--- src/rtl/seq_alu_pkg.sv ---
// Shared definitions for the sequential ALU: opcode map, FSM encoding and
// the helper that tells which operations run in the iterative datapath.
package alu_pkg;

  typedef logic [3:0] op_t;

  localparam op_t OP_ADD   = 4'd0;
  localparam op_t OP_SUB   = 4'd1;
  localparam op_t OP_AND   = 4'd2;
  localparam op_t OP_OR    = 4'd3;
  localparam op_t OP_XOR   = 4'd4;
  localparam op_t OP_SHR   = 4'd5;
  localparam op_t OP_SHL1A = 4'd6;
  localparam op_t OP_SHL1B = 4'd7;
  localparam op_t OP_MUL   = 4'd8;
  localparam op_t OP_SLT   = 4'd9;
  localparam op_t OP_UNDEF = 4'hF;

  typedef enum logic [1:0] {
    IDLE = 2'd0,
    EXEC = 2'd1,
    DONE = 2'd2
  } state_t;

  function automatic logic is_multicycle(input op_t op);
    return (op == OP_SHR) || (op == OP_MUL);
  endfunction

endpackage

--- src/rtl/seq_alu_iter.sv ---
// Iterative datapath: one-bit-per-cycle logical right shift and shift-add
// multiply. done/result/carry describe the step being taken this cycle.
module seq_alu_iter
  import alu_pkg::*;
#(
  parameter int WIDTH = 8
) (
  input  logic             clk,
  input  logic             rst,
  input  logic             start,
  input  op_t              op,
  input  logic [WIDTH-1:0] a,
  input  logic [WIDTH-1:0] b,
  output logic             done,
  output logic [WIDTH-1:0] result,
  output logic             carry
);

  localparam int CW = $clog2(WIDTH + 1);
  localparam logic [WIDTH:0] W_EXT = (WIDTH + 1)'(WIDTH);

  logic              active_r;
  op_t               op_r;
  logic [CW-1:0]     cnt_r;
  logic [2*WIDTH-1:0] acc_r;
  logic [2*WIDTH-1:0] mcand_r;
  logic [WIDTH-1:0]  mplr_r;

  logic [CW-1:0]      shr_n_s;
  logic [2*WIDTH-1:0] step_acc_s;

  // Shift distance saturates at WIDTH so large amounts still finish in WIDTH steps.
  always_comb begin
    if ({1'b0, b} >= W_EXT) begin
      shr_n_s = CW'(WIDTH);
    end else begin
      shr_n_s = CW'(b);
    end
  end

  always_comb begin
    step_acc_s = acc_r;
    result     = {WIDTH{1'b0}};
    carry      = 1'b0;
    if (op_r == OP_MUL) begin
      step_acc_s = acc_r + (mplr_r[0] ? mcand_r : {(2*WIDTH){1'b0}});
      result     = step_acc_s[WIDTH-1:0];
      carry      = |step_acc_s[2*WIDTH-1:WIDTH];
    end else begin
      step_acc_s = {{WIDTH{1'b0}}, 1'b0, acc_r[WIDTH-1:1]};
      result     = step_acc_s[WIDTH-1:0];
      carry      = acc_r[0];
    end
  end

  assign done = active_r && (cnt_r == {CW{1'b0}});

  always_ff @(posedge clk) begin
    if (rst) begin
      active_r <= 1'b0;
      op_r     <= OP_ADD;
      cnt_r    <= {CW{1'b0}};
      acc_r    <= {(2*WIDTH){1'b0}};
      mcand_r  <= {(2*WIDTH){1'b0}};
      mplr_r   <= {WIDTH{1'b0}};
    end else if (start) begin
      active_r <= 1'b1;
      op_r     <= op;
      mcand_r  <= {{WIDTH{1'b0}}, a};
      mplr_r   <= b;
      if (op == OP_MUL) begin
        cnt_r <= CW'(WIDTH - 1);
        acc_r <= {(2*WIDTH){1'b0}};
      end else begin
        cnt_r <= shr_n_s - {{(CW-1){1'b0}}, 1'b1};
        acc_r <= {{WIDTH{1'b0}}, a};
      end
    end else if (active_r) begin
      acc_r   <= step_acc_s;
      mcand_r <= {mcand_r[2*WIDTH-2:0], 1'b0};
      mplr_r  <= {1'b0, mplr_r[WIDTH-1:1]};
      if (cnt_r == {CW{1'b0}}) begin
        active_r <= 1'b0;
      end else begin
        cnt_r <= cnt_r - {{(CW-1){1'b0}}, 1'b1};
      end
    end else begin
      active_r <= 1'b0;
    end
  end

endmodule

--- src/rtl/seq_alu.sv ---
// Handshaked multi-cycle ALU: FSM, valid/ready protocol and single-cycle ops;
// shifts by a variable amount and multiplies run in seq_alu_iter.
module seq_alu
  import alu_pkg::*;
#(
  parameter int WIDTH  = 8,
  parameter int OPCODE = 4
) (
  input  logic              clk,
  input  logic              rst,
  input  logic [WIDTH-1:0]  data_in1,
  input  logic [WIDTH-1:0]  data_in2,
  input  logic [OPCODE-1:0] op_code,
  input  logic              in_valid,
  output logic              in_ready,
  output logic [WIDTH-1:0]  data_out,
  output logic              carry_out,
  output logic              zero_flag,
  output logic              slt_flag,
  output logic              out_valid,
  input  logic              out_ready,
  output logic              busy
);

  state_t           state_r;
  op_t              op_s;
  logic             op_hi_zero_s;
  logic             accept_s;
  logic             multi_s;
  logic             lt_s;
  logic [WIDTH-1:0] res_s;
  logic             cy_s;
  logic             iter_done_s;
  logic [WIDTH-1:0] iter_res_s;
  logic             iter_cy_s;

  // Any opcode beyond the 4-bit map is treated as undefined.
  assign op_hi_zero_s = ((op_code >> 4) == {OPCODE{1'b0}});
  assign op_s         = op_hi_zero_s ? op_code[3:0] : OP_UNDEF;

  assign in_ready = !rst && ((state_r == IDLE) || ((state_r == DONE) && out_ready));
  assign accept_s = in_valid && in_ready;
  assign lt_s     = (data_in1 < data_in2);
  assign multi_s  = is_multicycle(op_s) &&
                    !((op_s == OP_SHR) && (data_in2 == {WIDTH{1'b0}}));

  always_comb begin
    res_s = {WIDTH{1'b0}};
    cy_s  = 1'b0;
    case (op_s)
      OP_ADD:   {cy_s, res_s} = {1'b0, data_in1} + {1'b0, data_in2};
      OP_SUB:   begin res_s = data_in1 - data_in2; cy_s = lt_s; end
      OP_AND:   res_s = data_in1 & data_in2;
      OP_OR:    res_s = data_in1 | data_in2;
      OP_XOR:   res_s = data_in1 ^ data_in2;
      OP_SHR:   res_s = data_in1;
      OP_SHL1A: begin res_s = {data_in1[WIDTH-2:0], 1'b0}; cy_s = data_in1[WIDTH-1]; end
      OP_SHL1B: begin res_s = {data_in2[WIDTH-2:0], 1'b0}; cy_s = data_in2[WIDTH-1]; end
      OP_SLT:   res_s = {{(WIDTH-1){1'b0}}, lt_s};
      default:  begin res_s = {WIDTH{1'b0}}; cy_s = 1'b0; end
    endcase
  end

  seq_alu_iter #(.WIDTH(WIDTH)) u_iter (
    .clk    (clk),
    .rst    (rst),
    .start  (accept_s && multi_s),
    .op     (op_s),
    .a      (data_in1),
    .b      (data_in2),
    .done   (iter_done_s),
    .result (iter_res_s),
    .carry  (iter_cy_s)
  );

  // DONE with out_ready behaves like IDLE so a new op can launch without a bubble.
  always_ff @(posedge clk) begin
    if (rst) begin
      state_r   <= IDLE;
      data_out  <= {WIDTH{1'b0}};
      carry_out <= 1'b0;
      zero_flag <= 1'b1;
      slt_flag  <= 1'b0;
      out_valid <= 1'b0;
      busy      <= 1'b0;
    end else begin
      case (state_r)
        IDLE, DONE: begin
          if (accept_s) begin
            slt_flag <= lt_s;
            if (multi_s) begin
              state_r   <= EXEC;
              busy      <= 1'b1;
              out_valid <= 1'b0;
            end else begin
              state_r   <= DONE;
              data_out  <= res_s;
              carry_out <= cy_s;
              zero_flag <= (res_s == {WIDTH{1'b0}});
              out_valid <= 1'b1;
            end
          end else if ((state_r == DONE) && out_ready) begin
            state_r   <= IDLE;
            out_valid <= 1'b0;
          end else begin
            state_r <= state_r;
          end
        end
        EXEC: begin
          if (iter_done_s) begin
            state_r   <= DONE;
            data_out  <= iter_res_s;
            carry_out <= iter_cy_s;
            zero_flag <= (iter_res_s == {WIDTH{1'b0}});
            out_valid <= 1'b1;
            busy      <= 1'b0;
          end else begin
            busy <= 1'b1;
          end
        end
        default: begin
          state_r   <= IDLE;
          out_valid <= 1'b0;
          busy      <= 1'b0;
        end
      endcase
    end
  end

endmodule
--- config.mk ---
export PLATFORM = asap7
export DESIGN_NAME = seq_alu
export DESIGN_NICKNAME = d
export VERILOG_FILES = /design/src/rtl/seq_alu_pkg.sv /design/src/rtl/seq_alu_iter.sv /design/src/rtl/seq_alu.sv
export SDC_FILE = /design/constraint.sdc
export NUM_CORES = 1
export LEC_CHECK = 0
export BUFFER_PORTS_ARGS = -buffer_cell BUFx2_ASAP7_75t_R
export CAP_MARGIN = 15
export CORE_ASPECT_RATIO = 1.25
export CORE_MARGIN = 3
export CORE_UTILIZATION = 28
export CORNER = TC
export CTS_CLUSTER_SIZE = 40
export DETAILED_ROUTE_END_ITERATION = 6
export GPL_TIMING_DRIVEN = 0
export PLACE_DENSITY = 0.46
export SYNTH_ARGS = -nofsm -noshare
export SYNTH_HDL_FRONTEND = slang
export SYNTH_SLANG_ARGS = --single-unit
--- constraint.sdc ---
# times in ps, capacitances in fF
create_clock -name clk -period 790 [get_ports clk]
set_clock_uncertainty 15 [all_clocks]
set_input_delay 118.5 -clock clk [delete_from_list [all_inputs] [get_ports clk]]
set_output_delay 118.5 -clock clk [all_outputs]
set_load 10 [all_outputs]
--- asap7_excerpts/config.mk ---
# Excerpt of asap7/config.mk
# A value set with ?= is a default, which the design's own settings replace.
export DONT_USE_CELLS          = *x1p*_ASAP7* *xp*_ASAP7*
export DONT_USE_CELLS          += SDF* ICG*
export PLACE_DENSITY ?= 0.60
export MIN_ROUTING_LAYER       ?= M2
export MIN_CLK_ROUTING_LAYER   ?= M4
export MAX_ROUTING_LAYER       ?= M7
--- asap7_excerpts/tech.lef ---
# Excerpt of asap7/lef/asap7_tech_1x_201209.lef
LAYER M2
  TYPE ROUTING ;
  DIRECTION HORIZONTAL ;
  WIDTH 0.018 ;
  PITCH 0.045 0.036 ;
END M2
LAYER M3
  TYPE ROUTING ;
  DIRECTION VERTICAL ;
  PITCH 0.036 ;
  WIDTH 0.018 ;
END M3
LAYER M4
  TYPE ROUTING ;
  DIRECTION HORIZONTAL ;
  PITCH 0.048 ;
  WIDTH 0.024 ;
END M4
LAYER M5
  TYPE ROUTING ;
  DIRECTION VERTICAL ;
  PITCH 0.048 ;
  WIDTH 0.024 ;
END M5
LAYER M6
  TYPE ROUTING ;
  DIRECTION HORIZONTAL ;
  PITCH 0.064 ;
  WIDTH 0.032 ;
END M6
LAYER M7
  TYPE ROUTING ;
  DIRECTION VERTICAL ;
  PITCH 0.064 ;
  WIDTH 0.032 ;
  TYPE ROUTING ;
  DIRECTION VERTICAL ;
END M7
# Excerpt of asap7/lef/asap7sc7p5t_28_R_1x_220121a.lef
SITE asap7sc7p5t
  CLASS CORE ;
  SIZE 0.054 BY 0.270 ;
END asap7sc7p5t
--- asap7_excerpts/setRC.tcl ---
# Excerpt of asap7/setRC.tcl
# Resistance in kohm and capacitance in fF, per um of wire. Final timing uses extracted values instead.
set_layer_rc -layer M2 -resistance 4.62311E-02 -capacitance 1.84542E-01
set_layer_rc -layer M3 -resistance 3.63251E-02 -capacitance 1.53955E-01
set_layer_rc -layer M4 -resistance 2.03083E-02 -capacitance 1.89434E-01
set_layer_rc -layer M5 -resistance 1.93005E-02 -capacitance 1.71593E-01
set_layer_rc -layer M6 -resistance 1.18619E-02 -capacitance 1.76146E-01
set_layer_rc -layer M7 -resistance 1.25311E-02 -capacitance 1.47030E-01
set_wire_rc -signal -resistance 3.23151E-02 -capacitance 1.73323E-01
set_wire_rc -clock -resistance 5.13971E-02 -capacitance 1.44549E-01
--- asap7_excerpts/cells.lib ---
/* Parts of the Liberty data used for synthesis and timing (excerpt, values as in the source). It
   holds, for a selection of cell families, the type with the most instances after synthesis (run
   1). Some cells of the worst setup path after synthesis (run 1) are included. Delay tables are
   given for some arcs of that path. Of an arc's conditions, only those that set its delay on the
   path are kept. Units and nominal conditions, the same in each file, are given once. Everything
   else is left out. */
/* asap7/lib/NLDM/asap7sc7p5t_AO_RVT_TT_nldm_211120.lib.gz */
library (asap7sc7p5t_AO_RVT_TT_nldm_211120) {
  delay_model : table_lookup;
  capacitive_load_unit (1,ff);
  leakage_power_unit : "1pW";
  time_unit : "1ps";
  voltage_unit : "1V";
  nom_temperature : 25;
  nom_voltage : 0.7;
  operating_conditions (PVT_0P7V_25C) {
    process : 1;
    temperature : 25;
    voltage : 0.7;
  }
  cell (AO21x1_ASAP7_75t_R) {
    area : 0.08748;
    leakage_power () {
      value : 121.333;
    }
    pin (Y) {
      direction : output;
      function : "(A1 * A2) + (B)";
    }
    pin (A1) {
      direction : input;
      capacitance : 0.556025;
    }
    pin (A2) {
      direction : input;
      capacitance : 0.57002;
    }
    pin (B) {
      direction : input;
      capacitance : 0.570737;
    }
  }
}
/* asap7/lib/NLDM/asap7sc7p5t_INVBUF_RVT_TT_nldm_220122.lib.gz */
library (asap7sc7p5t_INVBUF_RVT_TT_nldm_211120) {
  lu_table_template (delay_template_7x7_x1) {
    variable_1 : input_net_transition;
    variable_2 : total_output_net_capacitance;
  }
  cell (BUFx2_ASAP7_75t_R) {
    area : 0.0729;
    leakage_power () {
      value : 136.426;
    }
    pin (Y) {
      direction : output;
      function : "A";
    }
    pin (A) {
      direction : input;
      capacitance : 0.534279;
    }
  }
  cell (INVx1_ASAP7_75t_R) {
    area : 0.04374;
    leakage_power () {
      value : 51.1588;
    }
    pin (Y) {
      direction : output;
      function : "!A";
      timing () {
        related_pin : "A";
        timing_sense : negative_unate;
        timing_type : combinational;
        cell_fall (delay_template_7x7_x1) {
          index_1 ("5, 10, 20, 40, 80, 160, 320");
          index_2 ("0.72, 1.44, 2.88, 5.76, 11.52, 23.04, 46.08");
          values ( \
            "6.00518, 8.39622, 13.0781, 22.4237, 41.1426, 78.379, 153.031", \
            "7.71302, 10.1596, 14.8368, 24.1492, 42.761, 80.0613, 154.617", \
            "10.1061, 13.3743, 18.4017, 27.697, 46.399, 83.5346, 158.105", \
            "13.269, 17.8226, 24.5832, 35.049, 53.655, 90.7296, 165.181", \
            "17.3575, 23.7179, 33.1966, 47.1425, 68.0362, 105.158, 179.514", \
            "22.5185, 31.2389, 44.3655, 63.7283, 92.1292, 134.491, 208.906", \
            "28.6074, 40.4989, 58.5851, 85.3283, 124.678, 182.428, 267.697" \
          );
        }
      }
    }
    pin (A) {
      direction : input;
      capacitance : 0.619928;
    }
  }
}
/* asap7/lib/NLDM/asap7sc7p5t_SEQ_RVT_TT_nldm_220123.lib */
library (asap7sc7p5t_SEQ_RVT_TT_nldm_220123) {
  cell (DFFHQNx1_ASAP7_75t_R) {
    area : 0.2916;
    leakage_power () {
      value : 229.737;
    }
    pin (QN) {
      direction : output;
      function : "IQN";
    }
    pin (CLK) {
      direction : input;
      capacitance : 0.474736;
    }
    pin (D) {
      direction : input;
      capacitance : 0.558822;
    }
    ff (IQN,IQNN) {
      clocked_on : "CLK";
      next_state : "!D";
    }
  }
}
/* asap7/lib/NLDM/asap7sc7p5t_SIMPLE_RVT_TT_nldm_211120.lib.gz */
library (asap7sc7p5t_SIMPLE_RVT_TT_nldm_211120) {
  lu_table_template (delay_template_7x7_x1) {
    variable_1 : input_net_transition;
    variable_2 : total_output_net_capacitance;
  }
  cell (AND2x2_ASAP7_75t_R) {
    area : 0.08748;
    leakage_power () {
      value : 149.786;
    }
    pin (Y) {
      direction : output;
      function : "(A * B)";
    }
    pin (A) {
      direction : input;
      capacitance : 0.483326;
    }
    pin (B) {
      direction : input;
      capacitance : 0.526322;
    }
  }
  cell (FAx1_ASAP7_75t_R) {
    area : 0.20412;
    pin (CON) {
      direction : output;
      function : "(!A * !B) + (!A * !CI) + (!B * !CI)";
      timing () {
        related_pin : "CI";
        timing_sense : negative_unate;
        timing_type : combinational;
        when : "(A * !B)";
        cell_fall (delay_template_7x7_x1) {
          index_1 ("5, 10, 20, 40, 80, 160, 320");
          index_2 ("0.72, 1.44, 2.88, 5.76, 11.52, 23.04, 46.08");
          values ( \
            "14.1164, 18.3907, 26.7797, 43.4338, 76.6163, 142.876, 275.386", \
            "15.781, 20.0678, 28.4641, 45.1133, 78.242, 144.532, 277.067", \
            "18.8853, 23.1991, 31.6901, 48.2413, 81.5051, 147.708, 280.161", \
            "24.4416, 29.6789, 38.1638, 54.9147, 88.1026, 154.165, 286.558", \
            "31.9266, 38.7484, 50.0536, 68.5818, 101.608, 168.002, 300.428", \
            "41.321, 50.6733, 65.5858, 90.7151, 128.481, 194.464, 326.891", \
            "53.2781, 65.7191, 86.0098, 119.375, 171.071, 249.173, 382.006" \
          );
        }
      }
    }
    pin (SN) {
      direction : output;
      function : "(A * B * !CI) + (A * !B * CI) + (!A * B * CI) + (!A * !B * !CI)";
    }
    pin (A) {
      direction : input;
      capacitance : 1.82696;
    }
    pin (B) {
      direction : input;
      capacitance : 1.99671;
    }
    pin (CI) {
      direction : input;
      capacitance : 1.49446;
    }
  }
}
* After elaboration in Yosys (flattened, before gate mapping)
Index checks and enable logic that the tools add are counted.
W data, S select, Z words.
** Word-level totals
- Register bits after elaboration :: 64
- Input bits :: 24
- Output and inout bits :: 14
- Word-level logic and storage cells :: 116
** Operators by class
- Add/subtract/negate cells :: 5
- Order comparisons :: 2
- Eq/ne operators :: 18
- Muxes and demuxes :: 47
- Bitwise logic cells :: 3
- Reductions and logical operators :: 27
** Operators with widths (count)
- $mux W8 :: 9
- $pmux W8 S9 :: 1
- $mux W16 :: 4
- $logic_not A8 Y1 :: 3
- $mux W4 :: 5
- $mux W1 :: 17
- $add A16 B16 Y16 :: 1
- $eq A4 B3 Y1 const B :: 4
- $pmux W8 S2 :: 1
- $eq A4 B4 Y1 const B :: 3
- $add A8 B8 Y9 :: 1
- $and A8 B8 Y8 :: 1
- $eq A4 B2 Y1 const B :: 2
- $ge A8 B4 Y1 const B :: 1
- $logic_not A4 Y1 :: 2
- $lt A8 B8 Y1 :: 1
- $mux W2 :: 4
- $ne A2 B2 Y1 const B :: 4
- $or A8 B8 Y8 :: 1
- $pmux W1 S2 :: 4
- $reduce_and A2 Y1 :: 4
- $reduce_or A8 Y1 :: 1
- $sub A4 B1 Y4 const B :: 2
- $sub A8 B8 Y8 :: 1
- 15 further kinds :: 25

* Depth between registers and ports, before layout
Gate-level depths: netlist (run 1).
- Depth after elaboration :: 8
- Gate-level depth with buffers :: 15
- Depth with buffers taken out :: 14

* Hierarchy
Synthesis (run 1) repeated with hierarchy kept, for this count alone.
** Unflattened totals
- Cells, all modules :: 794
- Area, all modules :: 92.189 um^2
** Modules (own cells, without submodules)
- seq_alu_iter :: times used 1, cells an instance 515, area an instance 61.746 um^2, sequential area each 14.288 um^2
- seq_alu :: times used 1, cells an instance 279, area an instance 30.443 um^2, sequential area each 4.082 um^2

* Least setup slack after synthesis (run 1)
OpenSTA, ideal clock, no wires.
- Kind :: input-to-reg
- From :: input port data_in1[1]
- To :: register carry_out
- Setup time :: 6.8 ps
- Arrival :: 556.2 ps
- Required time :: 768.2 ps
- Path slack :: 212.0 ps
- Stages on the path :: 15
- Path buffers :: 1
- Cell sequence :: BUFx2 -> INVx1 -> FAx1 -> INVx1 -> FAx1 -> FAx1 -> INVx1 -> MAJx2 -> MAJx2 -> AO221x1 -> AO21x1 -> AO222x2 -> AO21x1 -> OR5x1 -> OA211x2
** On the way
- Longest elaborated chain between the ends :: 5
- Elaborated cells on any way between the ends :: 6
- Those cells by class :: add/sub: 1; order compare: 1; mux: 4
** Ends and longest elaborated chain
- from (decl) :: RTL line seq_alu.sv:11 : input logic [WIDTH-1:0] data_in1,
- $add A8 B8 Y9 / $lt A8 B8 Y1 (equally long branches) :: RTL line seq_alu.sv:51, seq_alu.sv:43
- $pmux W1 S4 (*) :: RTL line seq_alu.sv:50 : case (op_s)
- $mux W1 (*) :: RTL line seq_alu.sv:91 : if (multi_s) begin
- $mux W1 (*) :: RTL line seq_alu.sv:89 : if (accept_s) begin
- $pmux W1 S2 (*) :: RTL line seq_alu.sv:87 : case (state_r)
- to (signal assigned) :: RTL line seq_alu.sv:98 : carry_out <= cy_s;
- to (signal assigned) :: RTL line seq_alu.sv:113 : carry_out <= iter_cy_s;
- to (decl) :: RTL line seq_alu.sv:17 : output logic carry_out,
Every way passes the cells marked *; elsewhere a longest branch is shown, timed or not. The select of a mux whose other input is x is not followed.
A chain may end at the register's enable or synchronous reset.

* Final worst setup path (run 1)
- From :: input port data_in2[1]
- To :: register carry_out
** On the way
- Longest elaborated chain between the ends :: 6
- Elaborated cells on any way between the ends :: 12
- Those cells by class :: add/sub: 1; order compare: 1; eq/ne: 1; mux: 4; reduce/logical: 5
** Ends and longest elaborated chain
- from (decl) :: RTL line seq_alu.sv:12 : input logic [WIDTH-1:0] data_in2,
- parallel branches: the longest is 6 deep, another holds $add A8 B8 Y9
Parallel ways; which one is timed is not known. The select of a mux whose other input is x is not followed.

* Use of the excerpt's cells after synthesis (run 1)
** Cells by type
- AO21x1 :: count 80, area 6.998 um^2
- INVx1 :: count 75, area 3.280 um^2
- DFFHQNx1 :: count 63, area 18.371 um^2
- BUFx2 :: count 55, area 4.010 um^2
- AND2x2 :: count 52, area 4.549 um^2
- FAx1 :: count 5, area 1.021 um^2
- other types (39) :: count 433, area 50.607 um^2
- total :: count 763, area 88.836 um^2

* Slew, load and delay along the worst setup path after synthesis (run 1)
OpenSTA, ideal clock, no wires.
** Launch
- Kind :: input-to-reg
- Input arrival :: 118.5 ps
** Arc by arc
- BUFx2 :: arc A to Y, edges fall to fall, input slew 0.0 ps, fanout 8, output load 4.78 fF, arc delay 23.3 ps
- INVx1 :: arc A to Y, edges fall to rise, input slew 20.5 ps, fanout 7, output load 6.09 fF, arc delay 33.9 ps
- FAx1 :: arc A to CON, edges rise to fall, input slew 55.9 ps, fanout 1, output load 0.62 fF, arc delay 24.5 ps
- INVx1 :: arc A to Y, edges fall to rise, input slew 28.5 ps, fanout 1, output load 1.49 fF, arc delay 17.8 ps
- FAx1 :: arc CI to CON, edges rise to fall, input slew 20.6 ps, fanout 2, output load 2.45 fF, arc delay 29.4 ps
- FAx1 :: arc CI to CON, edges fall to rise, input slew 47.0 ps, fanout 2, output load 1.59 fF, arc delay 38.8 ps
- INVx1 :: arc A to Y, edges rise to fall, input slew 54.0 ps, fanout 1, output load 0.96 fF, arc delay 16.4 ps
- MAJx2 :: arc C to Y, edges fall to fall, input slew 18.4 ps, fanout 1, output load 0.96 fF, arc delay 29.9 ps
- MAJx2 :: arc C to Y, edges fall to fall, input slew 10.6 ps, fanout 3, output load 1.39 fF, arc delay 28.8 ps
- AO221x1 :: arc C to Y, edges fall to fall, input slew 12.2 ps, fanout 2, output load 1.09 fF, arc delay 33.0 ps
- AO21x1 :: arc A1 to Y, edges fall to fall, input slew 14.8 ps, fanout 1, output load 0.54 fF, arc delay 22.0 ps
- AO222x2 :: arc B1 to Y, edges fall to fall, input slew 9.1 ps, fanout 1, output load 0.57 fF, arc delay 39.8 ps
- AO21x1 :: arc A2 to Y, edges fall to fall, input slew 12.6 ps, fanout 2, output load 0.96 fF, arc delay 22.1 ps
- OR5x1 :: arc C to Y, edges fall to fall, input slew 12.5 ps, fanout 1, output load 0.39 fF, arc delay 42.5 ps
- OA211x2 :: arc B to Y, edges fall to fall, input slew 13.7 ps, fanout 1, output load 0.56 fF, arc delay 35.6 ps
** End of the path
- Arrival :: 556.2 ps
- Required time :: 768.2 ps
- Path slack :: 212.0 ps

==> results of run 1 <==
-- path summary, 6_finish.rpt --
kind / end / slack (ps) / from
setup / recovery: carry_out / 212 / data_in2[1]
hold / removal: data_out[2] / 45 / data_out[2]
setup reg to reg: carry_out / 221 / u_iter.mplr_r[0]
hold reg to reg: data_out[2] / 45 / data_out[2]
-- per-stage QoR --
| stage | setup WS, ps | instance area (um^2) | power (W) | utilization [%] | std cells |
|---|---|---|---|---|---|
| after floorplan | 212.0 | 88.84 | 0.0001608 | - | 763 |
| after global placement | 148.6 | 95.00 | 0.0001732 | 30.78 | 934 |
| after detailed placement | 149.1 | 95.00 | 0.0001732 | 30.78 | 934 |
| after CTS | 215.9 | 97.61 | 0.0002664 | 31.63 | 950 |
| after global routing | 202.4 | 97.61 | 0.0002723 | 31.63 | 950 |
| final | 211.9 | 97.61 | 0.0002655 | 31.63 | 950 |
-- cell families (layout without fill, tap and decap cells) --
group	Yosys count	in the layout	synth area share, %
buf+inv	141	184	9.585
fa+ha+maj	16	16	2.774
xor+xnor	49	49	8.879
simple gates	242	242	25.23
compound gates	252	252	32.86
flops	63	63	20.68
-- synth_stat cells, drive strengths merged --
cell type	n
XNOR2	32
MAJ	11
NOR3	4
FA	5
AOI211	12
AO31	1
AOI21	12
DFFHQN	63
AND3	22
OA211	44
AND4	14
OA33	2
OR5	5
AND5	2
OA31	2
AO22	10
OA21	40
NAND3	3
AO222	3
INV	76
OA222	1
OAI21	7
OAI22	4
AO211	2
OA22	1
AOI221	4
OR4	12
NOR2	38
AO32	9
NAND2	51
AO221	14
OR3	19
AOI22	4
XOR2	17
OR2	20
AND2	52
AO21	80
BUF	65
-- power groups by stage --
stage | clock, W | combinational, W | sequential (W)
6_report | 0.0000970 | 0.0000679 | 0.000101
5_1_grt | 0.000100 | 0.0000713 | 0.000101
3_3_place_gp | 0 | 0.0000685 | 0.000105
3_5_place_dp | 0 | 0.0000685 | 0.000105
4_1_cts | 0.0000972 | 0.0000686 | 0.000101
2_1_floorplan | 0 | 0.0000564 | 0.000104
-- critical path, cell delays in order --
cell and delay [ps]:
BUFx2 22, BUFx2 33, INVx1 33, FAx1 27
INVx1 18, FAx1 35, FAx1 44, INVx1 18
MAJx2 31, MAJx2 31, AO221x1 35, AO21x1 23
AO222x2 44, AO21x1 25, OR5x1 44, OA211x2 36
-- layer usage --
metal	vias up	GRT usage (%)
M7	-	0
M2	3960	11.42
M1	2749	-
M6	0	0
M4	36	1.263
M3	244	10.99
M5	0	1.201
-- final cells by class --
| class | count | area [um^2] |
|---|---|---|
| Fill cell | 1550 | 211.0 |
| Multi-Input combinational cell | 559 | 61.95 |
| Sequential cell | 63 | 18.37 |
| Buffer | 65 | 5.176 |
| Tap cell | 144 | 4.199 |
| Inverter | 76 | 3.339 |
| Clock buffer | 13 | 2.114 |
| Timing Repair Buffer | 27 | 1.968 |
| Clock inverter | 3 | 0.4957 |
-- state kept, by name, summed over array words and instances, names as in the netlist --
| register | cells |
|---|---|
| u_iter.cnt_r | 4 |
| zero_flag | 1 |
| u_iter.mplr_r | 8 |
| data_out | 8 |
| u_iter.acc_r | 16 |
| carry_out | 1 |
| busy | 1 |
| u_iter.op_r | 4 |
| out_valid | 1 |
| slt_flag | 1 |
| u_iter.active_r | 1 |
| u_iter.mcand_r | 16 |
| state_r | 1 |
==> results by group, run 1 <==
CTS
  • Post-CTS sizing: 0
  • Cts bufs inserted: 9
  • CTS root buffer: BUFx4
  • Clk Latency, worst-skew pair: approximately 67 ps
  • Clk slew on worst S/H paths: 24 ps
  • CTS Sinks: between 60 and 70
  • Clk buf depth: 2
  • CTS tree: built
  • Number of setup buffers added after CTS: 0
  • H-tree levels: 3
  • Post-CTS Hold Buffers: 0

Logic synthesis
  • Mapped Nets: 792
  • Synth area leaders: DFFHQNx1 21%, AO21x1 7.9%, OA211x2 5.8%
  • Area fraction of the dominant cell type after synthesis: between 20% and 30%
  • Yosys reg bits: 63
  • Sequential area share after synthesis: approximately a fifth
  • Library cells used by synthesis: 45
  • Largest area contributor in the netlist: DFFHQNx1
  • Syn avg cell area: 0.1164 um^2
  • Cell area after synthesis: between 80 and 90 um^2
  • Synthesis Warnings: 1
  • Cells after Synth: 763

STA
  • Setup TNS: 0 ps
  • Hold Vio Cnt, Final: 0
  • RSZ-0062 raised after global routing: false
  • Final Max Tran Viols: 0
  • Final worst path period need: 578.1 ps
  • WHS: 44.73 ps
  • Slew @ Worst Pin: 91.56 ps
  • Final Setup Violations: 0
  • Fin crit share: 73.18%
  • Worst slew margin: slightly above 70%
  • Fmax achieved: between 1500 and 2000 MHz

Routing
  • M3 wire len: around 1.3 mm
  • Post-route DRC: 0
  • Wire per inst: between 2 and 3 um
  • M2 Wirelength: 1.020 mm
  • DRT Wirelength: about 2.5 mm
  • M4 wire length: around 140 um
  • Via Count: 6989
  • Final ANT Viol Nets: 0
  • Drt pass-1 iters: 4
  • Max Used Layer: M5
  • Vias per inst: about 7.4
  • DR iter-0 viols: ~170

Floorplanning
  • Ports: 38
  • Initial Util: roughly 29%
  • DIE AREA: approximately 570 um^2
  • Die W: 21.93 um
  • Height of the die: roughly 26 um
  • Core Region: between 300 and 400 um^2
  • Row cnt: ~70

Placement
  • IO buf count: 27
  • GPL Wtd Cong: roughly 0.54
  • Detailed placement HPWL: 1.950 mm

Pwr
  • Comb pwr share: between 20% and 30%
  • Sw power: just over 0.00008 W
  • Maximum vdd drop: roughly 1.4 mV
  • Leakage power: around 95 nW
  • Seq pwr share: a little under two fifths
  • Sw Share: ~31%
  • Internal power: about 0.00018 W
  • Clock power share: a little over a third
  • Power per cell area: 2720 nW/um^2

Worst setup path
  • Crit end category: flop
  • Data required time at the worst endpoint: 834 ps
  • Crit path arrival time: approximately 620 ps
  • Kind of start point of the critical path: input pin
  • R2R depth: 14
  • Critical path class: input pin to flop
  • CP Max Fanout: 10

Worst hold path
  • Hold depth: 1
  • Hold WC Path Type: flop to flop

Layout
  • Nets: 830
  • Synthesis-to-layout area growth: 9.880%
  • Antenna Cells: 0
  • Layout cell share with drive strength beyond 1: around two fifths
  • Leading cell type in the layout, fill and taps excluded: BUFx2
  • Commonest cells after routing, fill and taps aside: 82 x BUFx2, 80 x AO21x1, 75 x INVx1

GRT
  • First-pass GRT wire length: 3.692 mm
  • Grt ovf: 0
  • Largest net degree at the start of global routing: 13
  • Vias in the first global route: approximately 6.3k
  • GRT Util Overall: under 10%

Run
  • Max Cap Viol: 0

Status
  • Status: complete, no violations
No activity file was read; power rests on OpenSTA's default activity.
==> inputs of run 2 (changes only) <==
==> constraint.sdc (replaced) <==
# times in ps, capacitances in fF
create_clock -name clk -period 559 [get_ports clk]
set_clock_uncertainty 15 [all_clocks]
set_input_delay 83.85 -clock clk [delete_from_list [all_inputs] [get_ports clk]]
set_output_delay 83.85 -clock clk [all_outputs]
set_load 10 [all_outputs]
==> run 2 against run 1 <==
Against the previous run: design area up 0.40%; power up 41%; register-to-register slack worse by 210 ps; sequential power up 41%; sequential share of layout area down 0.076 points; final cell count up 0.42%; sequential cell count unchanged; largest cell class unchanged; largest power group unchanged; highest routed layer unchanged.
==> results by group, run 2 (synthesis gave the netlist of run 1 again) <==
Worst setup path
  • Reg2reg start: u_iter.mplr_r[0] (unchanged)
  • Kind of start point of the critical path: flop (was input pin)
  • Data required time at the worst endpoint: 604 ps (was 834 ps)
  • Critical path class: flop to flop (was input pin to flop)
  • Reg2reg setup slack: 13 ps (was 221 ps)
  • R2R depth: 14 (unchanged)
  • Critical-path top delay cell: DFFHQNx1 (was AO222x2)
  • Crit end category: flop (unchanged)
  • R2r endpoint: carry_out (unchanged)
  • Cell Chain, Critical Path: BUFx6f -> BUFx12f -> BUFx4f -> OR2x2 -> FAx1 -> INVx1 -> AO21x1 -> AO221x1 -> AO32x1 -> AO21x1 -> XNOR2x2 -> OR5x1 -> OR5x1 -> OA211x2 (was BUFx2 -> BUFx2 -> INVx1 -> FAx1 -> INVx1 -> FAx1 -> FAx1 -> INVx1 -> MAJx2 -> MAJx2 -> AO221x1 -> AO21x1 -> AO222x2 -> AO21x1 -> OR5x1 -> OA211x2)
  • Crit path largest cell delay: 55 ps (was 44 ps)
  • CP Max Fanout: 10 (unchanged)
  • Crit path arrival time: 592 ps (was 622 ps)

CTS
  • Clk Latency, worst-skew pair: 67 ps (about the same)
  • CTS tree: built (unchanged)
  • H-tree levels: 3 (unchanged)
  • Post-CTS Hold Buffers: 0 (unchanged)
  • Clk slew on worst S/H paths: 27 ps (was 24 ps)
  • CTS Sinks: 63 (unchanged)
  • Clk buf depth: 2 (unchanged)
  • Cts bufs inserted: 9 (unchanged)
  • CTS root buffer: BUFx4 (unchanged)

Floorplanning
  • Height of the die: 25.91 um (unchanged)
  • DIE AREA: 568.3 um^2 (unchanged)
  • Die W: 21.93 um (unchanged)
  • Initial Util: 28.78% (unchanged)
  • Ports: 38 (unchanged)
  • Row cnt: 72 (unchanged)
  • Core Region: 308.6 um^2 (unchanged)

STA
  • Final Setup Violations: 0 (unchanged)
  • Hold Vio Cnt, Final: 0 (unchanged)
  • Fmax achieved: roughly 1800 MHz
  • Final Max Tran Viols: 0 (unchanged)
  • Worst slew margin: 71.75% (was 71.39%)
  • Final worst path period need: around 550 ps
  • Setup TNS: 0 ps (unchanged)
  • Slew @ Worst Pin: 90.40 ps (was 91.56 ps)
  • RSZ-0062 raised after global routing: false (unchanged)
  • Fin crit share: a little over nine tenths

Routing
  • M4 wire length: 139 um (was 144 um)
  • DRT Wirelength: 2.495 mm (was 2.491 mm)
  • M2 Wirelength: 1.024 mm (was 1.020 mm)
  • DR iter-0 viols: 185 (was 173)
  • M3 wire len: 1.281 mm (was 1.277 mm)
  • Wire per inst: 2.615 um (was 2.622 um)
  • Via Count: 6998 (was 6989)
  • Final ANT Viol Nets: 0 (unchanged)
  • Drt pass-1 iters: 5 (was 4)
  • Post-route DRC: 0 (unchanged)
  • Vias per inst: 7.335 (was 7.357)

Run
  • Max Cap Viol: 0 (unchanged)

Status
  • Status: complete, no violations (unchanged)

GRT
  • GRT Util Overall: 5.183% (unchanged)
  • Largest net degree at the start of global routing: 13 (unchanged)
  • Grt ovf: 0 (unchanged)
  • Vias in the first global route: 6281 (was 6280)
  • First-pass GRT wire length: 3.693 mm (was 3.692 mm)

Layout
  • Final Non-Filler Cells: 954 (was 950)
  • Biggest regs: u_iter.acc_r x16, u_iter.mcand_r x16 (unchanged)
  • Final Cell Area: 98.01 um^2 (was 97.61 um^2)
  • Antenna Cells: 0 (unchanged)
  • Commonest cells after routing, fill and taps aside: 81 x BUFx2, 80 x AO21x1, 75 x INVx1 (was 82 x BUFx2, 80 x AO21x1, 75 x INVx1)
  • Nets: 834 (was 830)
  • Synthesis-to-layout area growth: 10.32% (was 9.880%)
  • Layout cell share with drive strength beyond 1: 42.10% (was 41.81%)
  • Leading cell type in the layout, fill and taps excluded: BUFx2 (unchanged)
  • Fillers: 1548 (was 1550)

Pwr
  • Tot Pwr: 0.0003749 W (was 0.0002655 W)
  • Maximum vdd drop: 1.805 mV (was 1.407 mV)
  • Power per cell area: 3825 nW/um^2 (was 2720 nW/um^2)
  • Leakage power: 95.92 nW (was 94.96 nW)

Worst hold path
  • Hold WC Path Type: input pin to flop (was flop to flop)
  • Beginning of the worst hold path: op_code[3] (was data_out[2])
  • Worst Hold Path EP: u_iter.op_r[3] (was data_out[2])
  • Hold depth: 2 (was 1)

Placement
  • DP Area: 95.00 um^2 (unchanged)
  • GPL Wtd Cong: 0.5392 (unchanged)
  • Placed cells: 934 (unchanged)
  • Detailed placement HPWL: 1.950 mm (unchanged)
  • IO buf count: 27 (unchanged)
[run 2: cell type report]
| type | count | area (um^2) | area share (%) |
|---|---|---|---|
| multi-input cells | 559 | 61.95 | 63.21 |
| clock buffers | 13 | 2.114 | 2.157 |
| inverters | 76 | 3.339 | 3.407 |
| clock inverters | 3 | 0.4957 | 0.5058 |
| well taps | 144 | 4.199 | 4.284 |
| repair buffers | 31 | 2.318 | 2.365 |
| flip-flops and latches | 63 | 18.37 | 18.74 |
| plain buffers | 65 | 5.220 | 5.326 |
[run 2: how the worst max path moves through the flow]
stage	from	to	slack, ps	cells past startpoint
floorplan	data_in1[1]	carry_out	16	15
global placement	data_in2[1]	carry_out	-48	16
detailed placement	data_in2[1]	carry_out	-47	16
CTS	u_iter.mplr_r[0]	carry_out	3	14
global route	u_iter.mplr_r[0]	carry_out	0.04	14
finish	u_iter.mplr_r[0]	carry_out	13	14
[run 2: metrics by stage]
stage | hold WS (ps) | setup WS, ps | utilization, %
floorplan | 41.38 | 15.66 | -
global placement | 45.01 | -47.70 | 30.78
detailed placement | 44.72 | -47.25 | 30.78
CTS | 40.15 | 3.492 | 31.66
global route | 37.19 | 0.04347 | 31.76
finish | 39.99 | 12.55 | 31.76
[run 2: timing repair]
| item | in CTS | in global routing |
|---|---|---|
| pin swaps | 2 | 3 |
| resized for setup | 1 | 1 |
| gates cloned | 0 | 0 |
| setup endpoints to repair | 1 | 1 |
| setup buffers | 1 | 3 |
[run 2: critical path: cells and delay by family (launching register included)]
kind	cells	cell delay (ps)
xor gates and xnor gates	1	31
adders and majority gates	1	30
DFF	1	55
buffers and inverters	4	105
AOI/OAI and AO/OA	5	170
and+or+nand+nor	3	124
[run 2: layer usage]
metal	share of wire (%)	vias up	global-route usage, %
M4	5.6	32	1.256
M7	0	-	0
M1	-	2757	-
M2	41	3977	11.44
M5	1.9	0	1.167
M3	51	232	11.00
M6	0	0	0
[run 2: where the power goes]
group / leakage, nW / internal [W] / total (W) / switching [W]
sequential: 13.9 / 0.000139 / 0.000142 / 0.00000299
combinational: 78.7 / 0.0000419 / 0.0000961 / 0.0000541
clock: 3.30 / 0.0000782 / 0.000137 / 0.0000585
total: 95.9 / 0.000259 / 0.000375 / 0.000116
